**src/rtl/execute_stage_if.sv**
```systemverilog
// Handshake and result bus of the execute stage: decoded instruction in,
// result/store beat out, and the branch redirect toward the PC.
interface execute_stage_if;
  logic        in_valid;
  logic        in_ready;
  logic [31:0] instr;
  logic        out_valid;
  logic        out_ready;
  logic [31:0] result;
  logic        mem_we;
  logic [10:0] mem_wadrs;
  logic        branch_valid;
  logic [10:0] branch_address;

  modport master (
    output in_valid, instr, out_ready,
    input  in_ready, out_valid, result, mem_we, mem_wadrs, branch_valid, branch_address
  );

  modport slave (
    input  in_valid, instr, out_ready,
    output in_ready, out_valid, result, mem_we, mem_wadrs, branch_valid, branch_address
  );
endinterface

```
**src/rtl/execute_stage.sv**
```systemverilog
// Execute stage: 16x32 register file, ALU, store and branch redirect behind a one-beat output register.
// Optional macro PSR_FLAGS_EN adds Z/N/C flags and conditional branches.
module execute_stage (
  input  logic           clk,
  input  logic           reset,
  execute_stage_if.slave bus
);
  typedef enum logic [2:0] {
    OP_NOOP   = 3'b000,
    OP_OR     = 3'b001,
    OP_AND    = 3'b010,
    OP_SUB    = 3'b011,
    OP_ADD    = 3'b100,
    OP_BRANCH = 3'b101,
    OP_STORE  = 3'b110,
    OP_LOAD   = 3'b111
  } opcode_e;

  logic [31:0] regfile_r [16];
  logic        out_valid_r, mem_we_r, branch_valid_r, squash_r;
  logic [31:0] result_r;
  logic [10:0] mem_wadrs_r, branch_address_r;

  opcode_e     opcode_s;
  logic [10:0] src_field_s, dest_field_s;
  logic [31:0] op_a_s, op_src_s;
  logic [32:0] alu_s;
  logic        is_alu_s, has_beat_s, is_branch_s, cond_true_s;
  logic        in_ready_s, accept_s, live_s, mem_dest_s, beat_fire_s, reg_we_s, take_s;
  logic        unused_s;

  // Bit 32 carries ADD carry-out or SUBTRACT no-borrow; LOAD/STORE pass the source through.
  function automatic logic [32:0] alu_f(input opcode_e op, input logic [31:0] a, input logic [31:0] s);
    logic [32:0] res;
    res = 33'd0;
    case (op)
      OP_ADD:  res = {1'b0, a} + {1'b0, s};
      OP_SUB:  begin
        res     = {1'b0, a} - {1'b0, s};
        res[32] = ~res[32];
      end
      OP_AND:  res = {1'b0, a & s};
      OP_OR:   res = {1'b0, a | s};
      default: res = {1'b0, s};
    endcase
    return res;
  endfunction

  assign opcode_s     = opcode_e'(bus.instr[31:29]);
  assign src_field_s  = bus.instr[21:11];
  assign dest_field_s = bus.instr[10:0];
  assign op_a_s       = regfile_r[dest_field_s[3:0]];
  assign op_src_s     = bus.instr[23] ? {21'd0, src_field_s} : regfile_r[src_field_s[3:0]];
  assign alu_s        = alu_f(opcode_s, op_a_s, op_src_s);

  assign in_ready_s   = !out_valid_r || bus.out_ready;
  assign accept_s     = bus.in_valid && in_ready_s;
  assign live_s       = accept_s && !squash_r;
  assign mem_dest_s   = (opcode_s == OP_STORE) || bus.instr[22];
  assign beat_fire_s  = live_s && has_beat_s;
  assign reg_we_s     = beat_fire_s && !mem_dest_s;
  assign take_s       = live_s && is_branch_s && cond_true_s;

  // Opcode class decode
  always_comb begin
    is_alu_s    = 1'b0;
    has_beat_s  = 1'b0;
    is_branch_s = 1'b0;
    case (opcode_s)
      OP_ADD, OP_SUB, OP_AND, OP_OR: begin
        is_alu_s   = 1'b1;
        has_beat_s = 1'b1;
      end
      OP_LOAD, OP_STORE: has_beat_s  = 1'b1;
      OP_BRANCH:         is_branch_s = 1'b1;
      default:           has_beat_s  = 1'b0;
    endcase
  end

`ifdef PSR_FLAGS_EN
  logic flag_z_r, flag_n_r, flag_c_r;

  // Flags track every live ALU op; squashed ops leave them untouched.
  always_ff @(posedge clk or negedge reset) begin
    if (!reset) begin
      flag_z_r <= 1'b0;
      flag_n_r <= 1'b0;
      flag_c_r <= 1'b0;
    end else if (live_s && is_alu_s) begin
      flag_z_r <= (alu_s[31:0] == 32'd0);
      flag_n_r <= alu_s[31];
      flag_c_r <= alu_s[32];
    end
  end

  // Branch condition select from src[21:19]
  always_comb begin
    cond_true_s = 1'b0;
    case (src_field_s[10:8])
      3'b000:  cond_true_s = 1'b1;
      3'b001:  cond_true_s = flag_z_r;
      3'b010:  cond_true_s = !flag_z_r;
      3'b011:  cond_true_s = flag_c_r;
      3'b100:  cond_true_s = flag_n_r;
      default: cond_true_s = 1'b0;
    endcase
  end

  assign unused_s = ^bus.instr[28:24];
`else
  assign cond_true_s = (src_field_s[10:8] == 3'b000);
  assign unused_s    = ^{bus.instr[28:24], alu_s[32]};
`endif

  // Register file is deliberately outside reset so contents survive it.
  always_ff @(posedge clk) begin
    if (reg_we_s) begin
      regfile_r[dest_field_s[3:0]] <= alu_s[31:0];
    end
  end

  // Output beat, branch pulse and squash flag
  always_ff @(posedge clk or negedge reset) begin
    if (!reset) begin
      out_valid_r      <= 1'b0;
      mem_we_r         <= 1'b0;
      result_r         <= 32'd0;
      mem_wadrs_r      <= 11'd0;
      branch_valid_r   <= 1'b0;
      branch_address_r <= 11'd0;
      squash_r         <= 1'b0;
    end else begin
      branch_valid_r <= take_s;
      if (take_s) begin
        branch_address_r <= dest_field_s;
      end
      if (accept_s) begin
        squash_r <= take_s;
      end
      if (in_ready_s) begin
        out_valid_r <= beat_fire_s;
        mem_we_r    <= beat_fire_s && mem_dest_s;
        if (beat_fire_s) begin
          result_r    <= alu_s[31:0];
          mem_wadrs_r <= dest_field_s;
        end
      end
    end
  end

  assign bus.in_ready       = in_ready_s;
  assign bus.out_valid      = out_valid_r;
  assign bus.result         = result_r;
  assign bus.mem_we         = mem_we_r;
  assign bus.mem_wadrs      = mem_wadrs_r;
  assign bus.branch_valid   = branch_valid_r;
  assign bus.branch_address = branch_address_r;
endmodule

```
**src/flat_wrapper.sv**
```systemverilog
// flat-port wrapper written by rule: the top's interface ports become plain ports
module execute_stage_flat 
  (clk, reset, bus_in_valid, bus_instr, bus_out_ready, bus_in_ready, bus_out_valid, bus_result, bus_mem_we, bus_mem_wadrs, bus_branch_valid, bus_branch_address);
  execute_stage_if bus_i ();
  input  logic clk;
  input  logic reset;
  input wire logic [$bits(bus_i.in_valid)-1:0] bus_in_valid;
  input wire logic [$bits(bus_i.instr)-1:0] bus_instr;
  input wire logic [$bits(bus_i.out_ready)-1:0] bus_out_ready;
  output wire logic [$bits(bus_i.in_ready)-1:0] bus_in_ready;
  output wire logic [$bits(bus_i.out_valid)-1:0] bus_out_valid;
  output wire logic [$bits(bus_i.result)-1:0] bus_result;
  output wire logic [$bits(bus_i.mem_we)-1:0] bus_mem_we;
  output wire logic [$bits(bus_i.mem_wadrs)-1:0] bus_mem_wadrs;
  output wire logic [$bits(bus_i.branch_valid)-1:0] bus_branch_valid;
  output wire logic [$bits(bus_i.branch_address)-1:0] bus_branch_address;
  assign bus_i.in_valid = bus_in_valid;
  assign bus_i.instr = bus_instr;
  assign bus_i.out_ready = bus_out_ready;
  assign bus_in_ready = bus_i.in_ready;
  assign bus_out_valid = bus_i.out_valid;
  assign bus_result = bus_i.result;
  assign bus_mem_we = bus_i.mem_we;
  assign bus_mem_wadrs = bus_i.mem_wadrs;
  assign bus_branch_valid = bus_i.branch_valid;
  assign bus_branch_address = bus_i.branch_address;
  execute_stage u_core (.clk(clk), .reset(reset), .bus(bus_i));
endmodule
```
**config.mk**
```make
export PLATFORM = asap7
export DESIGN_NAME = execute_stage_flat
export DESIGN_NICKNAME = d
export VERILOG_FILES = /design/src/rtl/execute_stage_if.sv /design/src/rtl/execute_stage.sv /design/src/flat_wrapper.sv
export SDC_FILE = /design/constraint.sdc
export NUM_CORES = 1
export LEC_CHECK = 0
export BUFFER_PORTS_ARGS = -buffer_cell BUFx2_ASAP7_75t_R
export CORE_AREA = 2 2 35.6 35.8
export CORNER = TC
export DETAILED_ROUTE_END_ITERATION = 6
export DIE_AREA = 0 0 37.6 37.8
export PLACE_DENSITY = 0.64
export RECOVER_POWER = 100
export SLEW_MARGIN = 20
export SYNTH_ARGS = -nofsm -noshare
export SYNTH_HDL_FRONTEND = slang
export SYNTH_SLANG_ARGS = --single-unit
```
**constraint.sdc**
```tcl
# times in ps, capacitances in fF
create_clock -name clk -period 2350 [get_ports clk]
set_input_delay 470 -clock clk [delete_from_list [all_inputs] [get_ports clk]]
set_output_delay 470 -clock clk [all_outputs]
set_load 3 [all_outputs]
```
Yosys cells after proc, flatten, opt, wreduce, memory -nomap -nowiden
Memories as Yosys holds them, arrays and structs flattened.
Index checks and enable logic that the tools add are counted.
- memory bits (writable): 512
- memories kept: 1
- flip-flop bits (word level): 58
- logic and storage cells: 40
- bits of input ports: 36
- output and inout port bits: 58
- memory list (name ; depth ; width ; read ports ; clocked after Yosys merged registers in ; write ports ; RTL line ; text):
    u_core.regfile_r ; 16 ; 32 ; 2 ; 0 ; 1 ; execute_stage.sv:19 ; logic [31:0] regfile_r [16];
- add/sub/neg operators: 2
- eq/ne operators: 7
- reduce and logical (&&, ||, !) cells: 15
- bitwise operators: 2
- mux-type cells: 6
- operator list (kind ; number):
    one-hot mux 32 bit (4 select lines) ; 1
    adder 32 bit ; 1
    AND 32 bit ; 1
    two-way mux 32 bit ; 1
    bitwise OR 32 bit ; 1
    subtractor 32 bit ; 1
    equality test 3 bit, second input constant ; 4
    logical AND 1 bit ; 7
    equality test 3 x 2 -> 1 bit, second input constant ; 2
    OR reduction 6 bit ; 1
    two-way mux 1 bit ; 4
    equality test 3 x 1 -> 1 bit, second input constant ; 1
    zero test 1 bit ; 3
    zero test 3 bit ; 1
    logical OR 1 bit ; 2
    AND reduction 2 bit ; 1

Longest topological paths before layout
Gate-level depths: netlist of run 1.
- depth after elaboration: 8
- depth in mapped cells: 22
- gate-level depth less buffers: 17

Worst setup path after synthesis of run 1
Ideal clock, no wire load.
- path type: input to register
- start: input port bus_instr[0]
- end: register u_core.result_r[21] (netlist: u_core.bus.result[21])
- stages: 19
- path slack: 1212.4 ps
- required time: 2341.6 ps
- buffers on the path: 8
- library setup time: 8.4 ps
- arrival: 1129.2 ps
- cell sequence: BUFx2 -> BUFx2 -> BUFx2 -> BUFx2 -> BUFx2 -> BUFx2 -> BUFx2 -> NAND2x1 -> OA211x2 -> OR3x1 -> AND4x1 -> XOR2x2 -> AND4x1 -> AND2x2 -> AO221x1 -> XNOR2x2 -> AO222x2 -> BUFx2 -> OA21x2
- longest elaborated chain between the ends: 3
- elaborated cells between the ends (all ways): 6
- classes of those cells: add/sub (2); mux (1); bitwise (2); memory (1)
- ends and longest elaborated chain (element ; RTL line ; text):
    from (decl) ; flat_wrapper.sv:8 ; input wire logic [$bits(bus_i.instr)-1:0] bus_instr;
    memory (16 x 32 bit) * ; -- ;
    subtractor 32 bit (tied with other cells) ; execute_stage.sv:39 ; res = {1'b0, a} - {1'b0, s};
    one-hot mux 32 bit (4 select lines) * ; execute_stage.sv:36 ; case (op)
    to (signal assigned) ; execute_stage.sv:144 ; result_r <= alu_s[31:0];
    to (decl) ; execute_stage.sv:21 ; logic [31:0] result_r;
Mark *: on every way between the ends. The rest lies on a longest branch, timed or not.
A chain may end at the register's enable or synchronous reset.

Worst setup path in the final report of run 1
- start: input port bus_instr[1]
- end: register u_core.result_r[29] (netlist: u_core.bus.result[29])
The elaborated chain is that of the path after synthesis.

==> out/metrics.yaml, run 1 <==
clocking:
  hold_buffers: 0
  clock-sinks: 570
  tritoncts: "built"
  post-cts-setup-buffers: 0
  numCtsBuffers: 35
  htree_levels: 2
  clk_path_buf_depth: 3
  clk_latency_ps: 100
  clockRootBuffer: "BUFx8"
  cts.repair.resized: 0
  clkTransAtPathRegs_ps: 16
layout:
  layout-drive-gt1-share_pct: 34.89
  final_cells: 4773
  nFillCells: 5992
  post-route-util_pct: 50.58
  antenna_cells: 0
  syn2layout_area_growth_pct: 1.549
  fin_nets: 4474
  final_area_sq_um: 567.9
timing:
  period_needed_ps: 1460
  fin_hold_ws_ps: 52.27
  slew_violations: 72
  fin_crit_sh_pct: 62.11
  rsz0062_at_grt: "no"
  fmax_mhz: 685.1
  tightestPinTransition_ps: 444.7
  setup_violations: 0
  clock_skew_ps: 11.27
  setup-tns-final_ps: 0
  hold_violations: 0
  maxSlewHeadroom_pct: -38.96
worst_setup_path:
  required_ps: 2435
  cp-end-kind: "register"
  crit_path_start_kind: "input pin"
  crit_chain: "BUFx2 > BUFx2 > INVx1 > BUFx2 > AO211x2 > AND5x1 > NOR3x1 > INVx1 > AND5x1 > AOI221x1 > OA211x2 > OA221x2 > OR4x1 > OA211x2 > AO221x1 > AO221x1 > AND4x1 > OR3x1 > OA21x2"
  crit_path_max_fanout: 51
  crit_path_frequent_cell: "BUFx2"
  slowest_delay_ps: 147
  worst_path_max_delay_cell: "INVx1"
  path_class: "in2reg"
  crit_arrival_ps: 1545
floorplan:
  initial_core_util_pct: 49.81
  die_y_um: 37.80
  num_rows: 124
  dieArea_sq_um: 1421
  ios: 94
  die_w_um: 37.60
  fp.coreArea_sq_um: 1123
run:
  maxCapViolCount: 0
route:
  vias: 44000
  drt_first_pass_iters: 7
  drc: 0
  routed_via_density: 9.218
  totalWireLength_um: 16090
  post_drt_wl_per_cell_um: 3.370
  ant_nets: 0
  drtIter0Drc: 1032
grt:
  grt_overflow_total: 0
  grt_max_degree: 107
  first_global_vias: 36480
  grt.total_usage_pct: 13.03
  grt_pass1_wl_um: 22840
synthesis:
  synth_area_leaders: "DFFHQNx1 (27%), NAND2x1 (13%), OA21x2 (10%), OA211x2 (6.2%), BUFx2 (4.8%)"
  synth_top_cell_area_share_pct: 26.70
  synthFlopType: "DFFHQNx1"
  synth_top_area_cell: "DFFHQNx1"
  ys_types: 51
  ys.warnings.count: 1
  ys_seq_elements: 570
  synth_area_sq_um: 559.2
  netlist_instances: 4596
  synthArstFlopShare_pct: 10.18
  syn_avg_cell_area_sq_um: 0.1217
  ys_seq_area_share_pct: 30.63
worst_hold_path:
  hold_path_class: "reg2reg"
status:
  outcome: "finished with violations"
  failed_checks: "slew limit"
pwr:
  power.leakage_nw: 483.7
  ir_drop_uv: 633.5
  power.density_nw_per_um2: 1879
placed_design:
  gp_congestion: 0.6296
  dpl-instance-area_sq_um: 552.9
  dp_hpwl_um: 9848
  dpl.cell_count: 4707
  io_buffers: 88
[state kept, by name, summed over array words and instances (netlist names)]
register,flops
u_core.bus.branch_address,11
u_core.bus.branch_valid,1
u_core.bus.mem_wadrs,11
u_core.bus.mem_we,1
u_core.bus.out_valid,1
u_core.bus.result,32
u_core.regfile_r,512
u_core.squash_r,1
[cell usage after synthesis (all sizes together), types with 17 or more instances]
cell type	instances
XOR2	18
AOI21	22
OAI21	38
NOR2	55
OAI22	101
OA31	28
AOI22	41
OR4	34
OA21	554
AO21	266
XNOR2	39
AO32	25
AND4	68
AND3	60
AND2	225
AO222	22
OR3	259
NOR3	17
DFFASRHQN	58
DFFHQN	512
INV	327
AO22	23
NAND2	848
AOI211	24
OA211	296
OR2	78
BUF	406
[cell usage in the layout (no fill, tap or decap), types with 78 or more instances in the layout]
cell type	count
DFFHQNx1	512
AND2x2	225
OA211x2	296
OR2x2	78
NAND2x1	848
AO21x1	266
OAI22x1	101
BUFx2	102
OR3x1	259
INVx1	324
OA21x2	554
[power by group]
| part | switching (mW) | internal (mW) | total (mW) |
|---|---|---|---|
| combinational | 0.187 | 0.201 | 0.388 |
| clock | 0.106 | 0.118 | 0.224 |
| sequential | 0.0633 | 0.392 | 0.455 |
| total | 0.356 | 0.711 | 1.07 |
[layer usage]
metal | vias to the layer above | wire length [um] | track usage (%)
M4 | 254 | 1965 | 3.158
M1 | 15680 | - | -
M6 | 0 | 0 | 0
M3 | 3130 | 7754 | 26.68
M5 | 2 | 281 | 1.659
M7 | - | 0 | 0
M2 | 24940 | 6084 | 31.57
[metrics by stage]
step | worst slack, ps | power, mW
after global placement | 914.3 | 0.8438
after detailed placement | 917.4 | 0.8457
after floorplan | 1212 | 0.7989
after global routing | 877.9 | 1.095
final | 890.5 | 1.067
after CTS | 1029 | 1.064
[area by class of cell]
cell class | count | area, sq um | share of cell area (%)
Sequential cell | 570 | 171.3 | 30.16
Inverter | 327 | 14.41 | 2.537
Clock buffer | 57 | 13.44 | 2.367
Timing Repair Buffer | 153 | 14.07 | 2.478
Tap cell | 311 | 9.069 | 1.597
Clock inverter | 5 | 0.4082 | 0.07189
Multi-Input combinational cell | 3292 | 342.7 | 60.34
Tie cell | 58 | 2.537 | 0.4467
[critical path, delay by kind of cell]
family / cells / cell delay [ps]
AOI/OAI and AO/OA: 8 / 344
buffers and inverters: 5 / 416
and+or+nand+nor: 6 / 247
[cell families after synthesis]
group                      share of synthesized area, %
and+or+nand+nor                                   27.19
AOI/OAI and AO/OA                                 32.12
adders and majority gates                        0.3415
other                                          0.007822
buffers and inverters                             8.080
DFF                                               30.63
xor gates and xnor gates                          1.635
[final timing paths]
path / from / to / slack [ps] / cells after the start
setup / recovery: bus_instr[1] / u_core.bus.result[29] / 890 / 19
hold / removal: u_core.regfile_r[12][30] / u_core.regfile_r[12][30] / 52 / 1
setup reg to reg: u_core.regfile_r[15][18] / u_core.regfile_r[2][28] / 1550 / 15
hold reg to reg: u_core.regfile_r[12][30] / u_core.regfile_r[12][30] / 52 / 1
max in group asynchronous: reset / u_core.bus.result[17] / 1797 / 2
min in group asynchronous: reset / u_core.bus.mem_wadrs[6] / 377 / 1
(Power assumes the default switching activity.)
==> run 2: changes to the inputs <==
Settings changed: ABC_AREA from default to 1, CORE_AREA 2 2 35.6 35.8 to 2 2 36.7 36.9, DIE_AREA 0 0 37.6 37.8 to 0 0 38.7 38.9.
Clock period 2350 ps to 1510 ps, I/O delays scaled along.
==> run 2 against run 1 <==
  * The run still ends with slew limit unresolved
  * Via count increased by 0.20%
  * Critical path type unchanged
  * Largest power group unchanged
  * Combinational power increased by 55%
  * Worst hold slack improved by 15 ps
  * Sequential share of layout area decreased by 1.9 points
  * Global-route usage decreased by 0.48 points
  * Register-to-register slack got worse by 1000 ps
  * Sequential power increased by 47%
  * Clock skew increased by 2.0 ps
  * Power increased by 52%
  * Largest cell class unchanged
  * Worst setup slack got worse by 610 ps
  * Die area increased by 5.9%
==> out/metrics.yaml, run 2 <==
status:
  outcome: "finished with violations"
  failed_checks: "slew limit"
timing:
  fin_crit_sh_pct: 81.36
  maxSlewHeadroom_pct: -45.75
  slew_violations: 617
  fmax_mhz: 814.0
  hold_violations: 0
  setup_violations: 0
  setup-tns-final_ps: 0
  tightestPinTransition_ps: 466.4
  clock_skew_ps: 13.28
  period_needed_ps: 1229
  rsz0062_at_grt: "no"
synthesis:
  ys_seq_area_share_pct: 28.69
  synth_top_cell_area_share_pct: 25.01
  ys.warnings.count: 1
  synth_commonest_cells: "INVx1 (782), NAND2x1 (645), NOR2x1 (642)"
  ys_seq_elements: 570
  synth_area_sq_um: 597.1
  synth_top_area_cell: "DFFHQNx1"
  synthArstFlopShare_pct: 10.18
  ys_types: 45
  synth_area_leaders: "DFFHQNx1 (25%), AOI21x1 (11%), NAND2x1 (9.5%), NOR2x1 (9.4%), INVx1 (5.7%)"
  syn_avg_cell_area_sq_um: 0.1149
  yosysMostFrequentCell: "INVx1"
  netlist_instances: 5195
  synthFlopType: "DFFHQNx1"
floorplan:
  die_y_um: 38.90
  initial_core_util_pct: 49.91
  dieArea_sq_um: 1505
  fp.coreArea_sq_um: 1196
  die_w_um: 38.70
  ios: 94
  num_rows: 128
route:
  drtIter0Drc: 786
  vias: 44090
  post_drt_wl_per_cell_um: 2.967
  drt_first_pass_iters: 6
  drc: 0
  routed_via_density: 8.103
  ant_nets: 0
  totalWireLength_um: 16150
grt:
  grt_overflow_total: 0
  grt.total_usage_pct: 12.55
  first_global_vias: 37800
  grt_pass1_wl_um: 23230
  grt_max_degree: 101
clocking:
  clk_latency_ps: 102
  post-cts-setup-buffers: 0
  cts.repair.resized: 0
  clk_path_buf_depth: 3
  clkTransAtPathRegs_ps: 17
  numCtsBuffers: 34
  hold_buffers: 0
  clock-sinks: 570
  htree_levels: 2
  tritoncts: "built"
  clockRootBuffer: "BUFx8"
worst_setup_path:
  crit_chain: "BUFx2 > INVx1 > AND3x1 > BUFx2 > OR4x1 > AND2x2 > BUFx2 > INVx1 > OR2x2 > NOR2x1 > AND2x2 > BUFx2 > NOR2x1 > AOI21x1"
  slowest_delay_ps: 194
  path_class: "in2reg"
  path_delay_family: "buffers and inverters"
  crit_path_frequent_cell: "BUFx2"
  worst_path_max_delay_cell: "INVx1"
  crit_path_start_kind: "input pin"
  cp-end-kind: "register"
  crit_buf_inv: 6
  crit_path_max_fanout: 53
  required_ps: 1581
  crit_arrival_ps: 1300
pwr:
  ir_drop_uv: 1140
  power.leakage_nw: 469.6
  power.density_nw_per_um2: 2667
  total_power_mw: 1.619
placed_design:
  gp_congestion: 0.5887
  io_buffers: 88
  dp_hpwl_um: 10270
layout:
  final_cell_mix: "INVx1 (783), NAND2x1 (648), NOR2x1 (644)"
  antenna_cells: 0
  fin_nets: 5132
  largest_reg_flops: 512
  syn2layout_area_growth_pct: 1.678
  mostFrequentLayoutCell: "INVx1"
  layout-drive-gt1-share_pct: 14.90
worst_hold_path:
  hold_path_class: "reg2reg"
run:
  maxCapViolCount: 0
## run 2: cell count changes after synthesis, moves of 237 or more
cell / change
AOI21x1: +565
INVx1: +458
NOR2x1: +587
OA211x2: -271
OA21x2: -237
## run 2: worst paths after layout
| check | end | start | slack, ps | cells after the start |
|---|---|---|---|---|
| min | u_core.regfile_r[1][15] | u_core.regfile_r[1][15] | 68 | 3 |
| min in group asynchronous | u_core.bus.branch_address[7] | reset | 264 | 2 |
| max in group asynchronous | u_core.bus.result[20] | reset | 1176 | 2 |
| max | u_core.regfile_r[4][17] | bus_instr[31] | 281 | 14 |
| min reg2reg | u_core.regfile_r[1][15] | u_core.regfile_r[1][15] | 68 | 3 |
| max reg2reg | u_core.regfile_r[4][17] | u_core.bus.out_valid | 511 | 13 |
## run 2: cells by family after synthesis
family | count (synthesis) | share of synthesized area, %
buf+inv | 1158 | 11.24
fa+ha+maj | 2 | 0.05617
flops | 570 | 28.69
simple gates | 1652 | 25.82
compound gates | 1770 | 33.05
xor+xnor | 42 | 1.128
other cells | 1 | 0.007326
## run 2: routing by layer
metal / wire [um] / up-vias / share of wire [%] / global-route usage, %
M7: 0 / - / 0 / 0
M6: 4 / 0 / 0.025 / 0
M5: 268 / 6 / 1.7 / 1.520
M4: 1956 / 181 / 12 / 2.858
M3: 7762 / 2692 / 48 / 25.48
M2: 6152 / 24690 / 38 / 30.92
M1: - / 16510 / - / -
## run 2: power by group
part,total [mW],internal (mW),switching (mW)
clock,0.349,0.177,0.172
sequential,0.670,0.614,0.0555
combinational,0.601,0.233,0.367
total,1.62,1.02,0.594
## run 2: worst reg2reg max path: cells and delay by family, from the launching register on
kind / cells / stage delay [ps]
and+or+nand+nor: 8 / 464
buffers and inverters: 4 / 432
DFF: 1 / 55
AOI/OAI and AO/OA: 1 / 22
## run 2: through the flow
stage               setup slack [ps]  cell area, sq um  std cells  hold slack, ps  util [%]
floorplan                      610.1             599.5       5252           65.46         -
global placement               299.0             590.1       5356           67.44     49.33
detailed placement             304.8             592.5       5372           67.57     49.53
CTS                            403.6             606.8       5433           67.94     50.73
global route                   248.7             607.1       5441           70.17     50.75
finish                         281.5             607.1       5441           67.54     50.75
## run 2: final cells by class
cell class	instances	area, sq um
Inverter	792	35.02
Tap cell	321	9.360
Multi-Input combinational cell	3466	358.2
Timing Repair Buffer	173	16.37
Fill cell	6583	589.2
Sequential cell	570	171.3
Clock buffer	50	12.60
Clock inverter	11	1.720
Tie cell	58	2.537
==> run 3: changes to the inputs <==
Settings changed: PLACE_DENSITY 0.64 to 0.66.
Clock period 1510 ps to 1050 ps, I/O delays scaled along.
==> run 3 against run 2 <==
  * The run now ends clean
  * Cell count rose by 0.42%
  * Design area rose by 0.47%
  * Worst hold slack improved by 0.075 ps
  * Via count rose by 1.5%
  * Global-route usage fell by 0.066 points
  * Power rose by 44%
  * Utilization rose by 0.24 points
  * Critical path depth rose by 14
  * Wire length barely moved
  * First-iteration DRC count rose by 4.8%
  * Combinational power rose by 43%
  * Clock-buffer cell count rose by 3
  * Largest cell class unchanged
==> out/metrics.yaml, run 3 (synthesis gave the netlist of run 2 again) <==
status:
  outcome: "finished, final reports clean"
worst_setup_path:
  path_class: "in2reg"
  required_ps: 1144
  crit_path_max_fanout: 26
  crit_path_start_kind: "input pin"
  cp-end-kind: "register"
  crit_arrival_ps: 1071
floorplan:
  die_y_um: 38.90
  ios: 94
  fp.coreArea_sq_um: 1196
  initial_core_util_pct: 49.91
  num_rows: 128
  dieArea_sq_um: 1505
  die_w_um: 38.70
layout:
  final_cell_mix: "INVx1 (782), NAND2x1 (647), NOR2x1 (645)"
  layout-drive-gt1-share_pct: 15.32
  mostFrequentLayoutCell: "INVx1"
  largest_reg_flops: 512
  syn2layout_area_growth_pct: 2.154
  fin_nets: 5155
  final_area_sq_um: 609.9
  antenna_cells: 0
run:
  maxCapViolCount: 0
timing:
  clock_skew_ps: 13.25
  setup_violations: 0
  period_needed_ps: 976.9
  tightestPinTransition_ps: 269.2
  rsz0062_at_grt: "no"
  maxSlewHeadroom_pct: 15.89
  fmax_mhz: 1024
  slew_violations: 0
  hold_violations: 0
  setup-tns-final_ps: 0
  fin_crit_sh_pct: 93.04
placed_design:
  dpl-instance-area_sq_um: 596.2
  dp_hpwl_um: 10630
  io_buffers: 88
  gp_congestion: 0.6122
route:
  vias: 44740
  ant_nets: 0
  post_drt_wl_per_cell_um: 2.954
  totalWireLength_um: 16140
  drt_first_pass_iters: 5
  wl_m4_um: 2080
  routed_via_density: 8.189
  wl_m2_um: 6013
  drc: 0
  dr_wl_m3_um: 7825
  drtIter0Drc: 824
pwr:
  ir_drop_uv: 1828
  power.leakage_nw: 476.6
  total_power_mw: 2.326
  power.density_nw_per_um2: 3814
grt:
  grt_max_degree: 95
  grt.total_usage_pct: 12.48
  grt_overflow_total: 0
  first_global_vias: 37960
  grt_pass1_wl_um: 23290
clocking:
  post-cts-setup-buffers: 0
  clockRootBuffer: "BUFx8"
  htree_levels: 1
  cts.repair.resized: 0
  tritoncts: "built"
  hold_buffers: 0
  clk_path_buf_depth: 3
  numCtsBuffers: 31
  clock-sinks: 570
  clk_latency_ps: 110
  clkTransAtPathRegs_ps: 18
worst_hold_path:
  hold_path_class: "reg2reg"
## run 3: routing by layer
metal / GRT usage (%) / part of all wire, % / vias up
M1: - / - / 16560
M2: 30.68 / 37 / 25120
M3: 25.68 / 48 / 2850
M4: 2.766 / 13 / 208
M5: 1.202 / 1.4 / 2
M6: 0 / 0 / 0
M7: 0 / 0 / -
## run 3: worst paths after layout
check	start	endpoint	slack [ps]	cells past startpoint
worst max register to register	u_core.regfile_r[4][2]	u_core.regfile_r[3][31]	297	26
worst min-delay path	u_core.regfile_r[6][27]	u_core.regfile_r[6][27]	68	3
max in group asynchronous	reset	u_core.bus.result[27]	816	2
worst min register to register	u_core.regfile_r[6][27]	u_core.regfile_r[6][27]	68	3
min in group asynchronous	reset	u_core.bus.mem_wadrs[7]	164	2
worst max-delay path	bus_instr[13]	u_core.regfile_r[3][31]	73	28
## run 3: worst max-delay path, cell delays in order
cell and delay [ps]:
BUFx2 37, INVx4 67, BUFx2 83, AOI21x1 28, AOI21x1 19, NAND2x1 16, INVx1 14, OAI21x1 30
NAND2x1 36, NOR2x2 24, NAND3x1 18, OAI21x1 39, NAND2x2 63, NAND2x1 19, AOI21x1 22, NOR2x1 27
NAND2x1 37, INVx3 14, NAND2x1 25, NOR2x1 20, NAND2x1 15, NAND2x1 15, NOR2x1 14, AOI21x1 11
AOI21x1 28, BUFx2 42, BUFx6f 36, AOI21x1 11
## run 3: where the power goes
group / leakage (nW) / internal (mW) / switching (mW)
logic: 329 / 0.329 / 0.529
clock network: 21.2 / 0.267 / 0.239
registers: 126 / 0.881 / 0.0802
total: 477 / 1.48 / 0.848
## run 3: layout make-up
type	instances	area, sq um
tap	321	9.360
clock buffer	53	13.34
clock inverter	5	0.7290
fill	6502	586.3
inverter	792	35.02
multi-input combinational	3466	358.3
tie	58	2.537
timing repair buffer	199	19.33
sequential	570	171.3
## run 3: stage by stage
step	instances	setup WS, ps	util [%]	hold slack, ps
CTS	5459	146.9	51.02	68.08
finish	5464	73.11	50.98	67.62
floorplan	5252	242.1	-	65.46
detailed placement	5401	32.31	49.84	67.70
global route	5464	50.29	50.98	69.94
global placement	5391	36.91	49.71	67.43
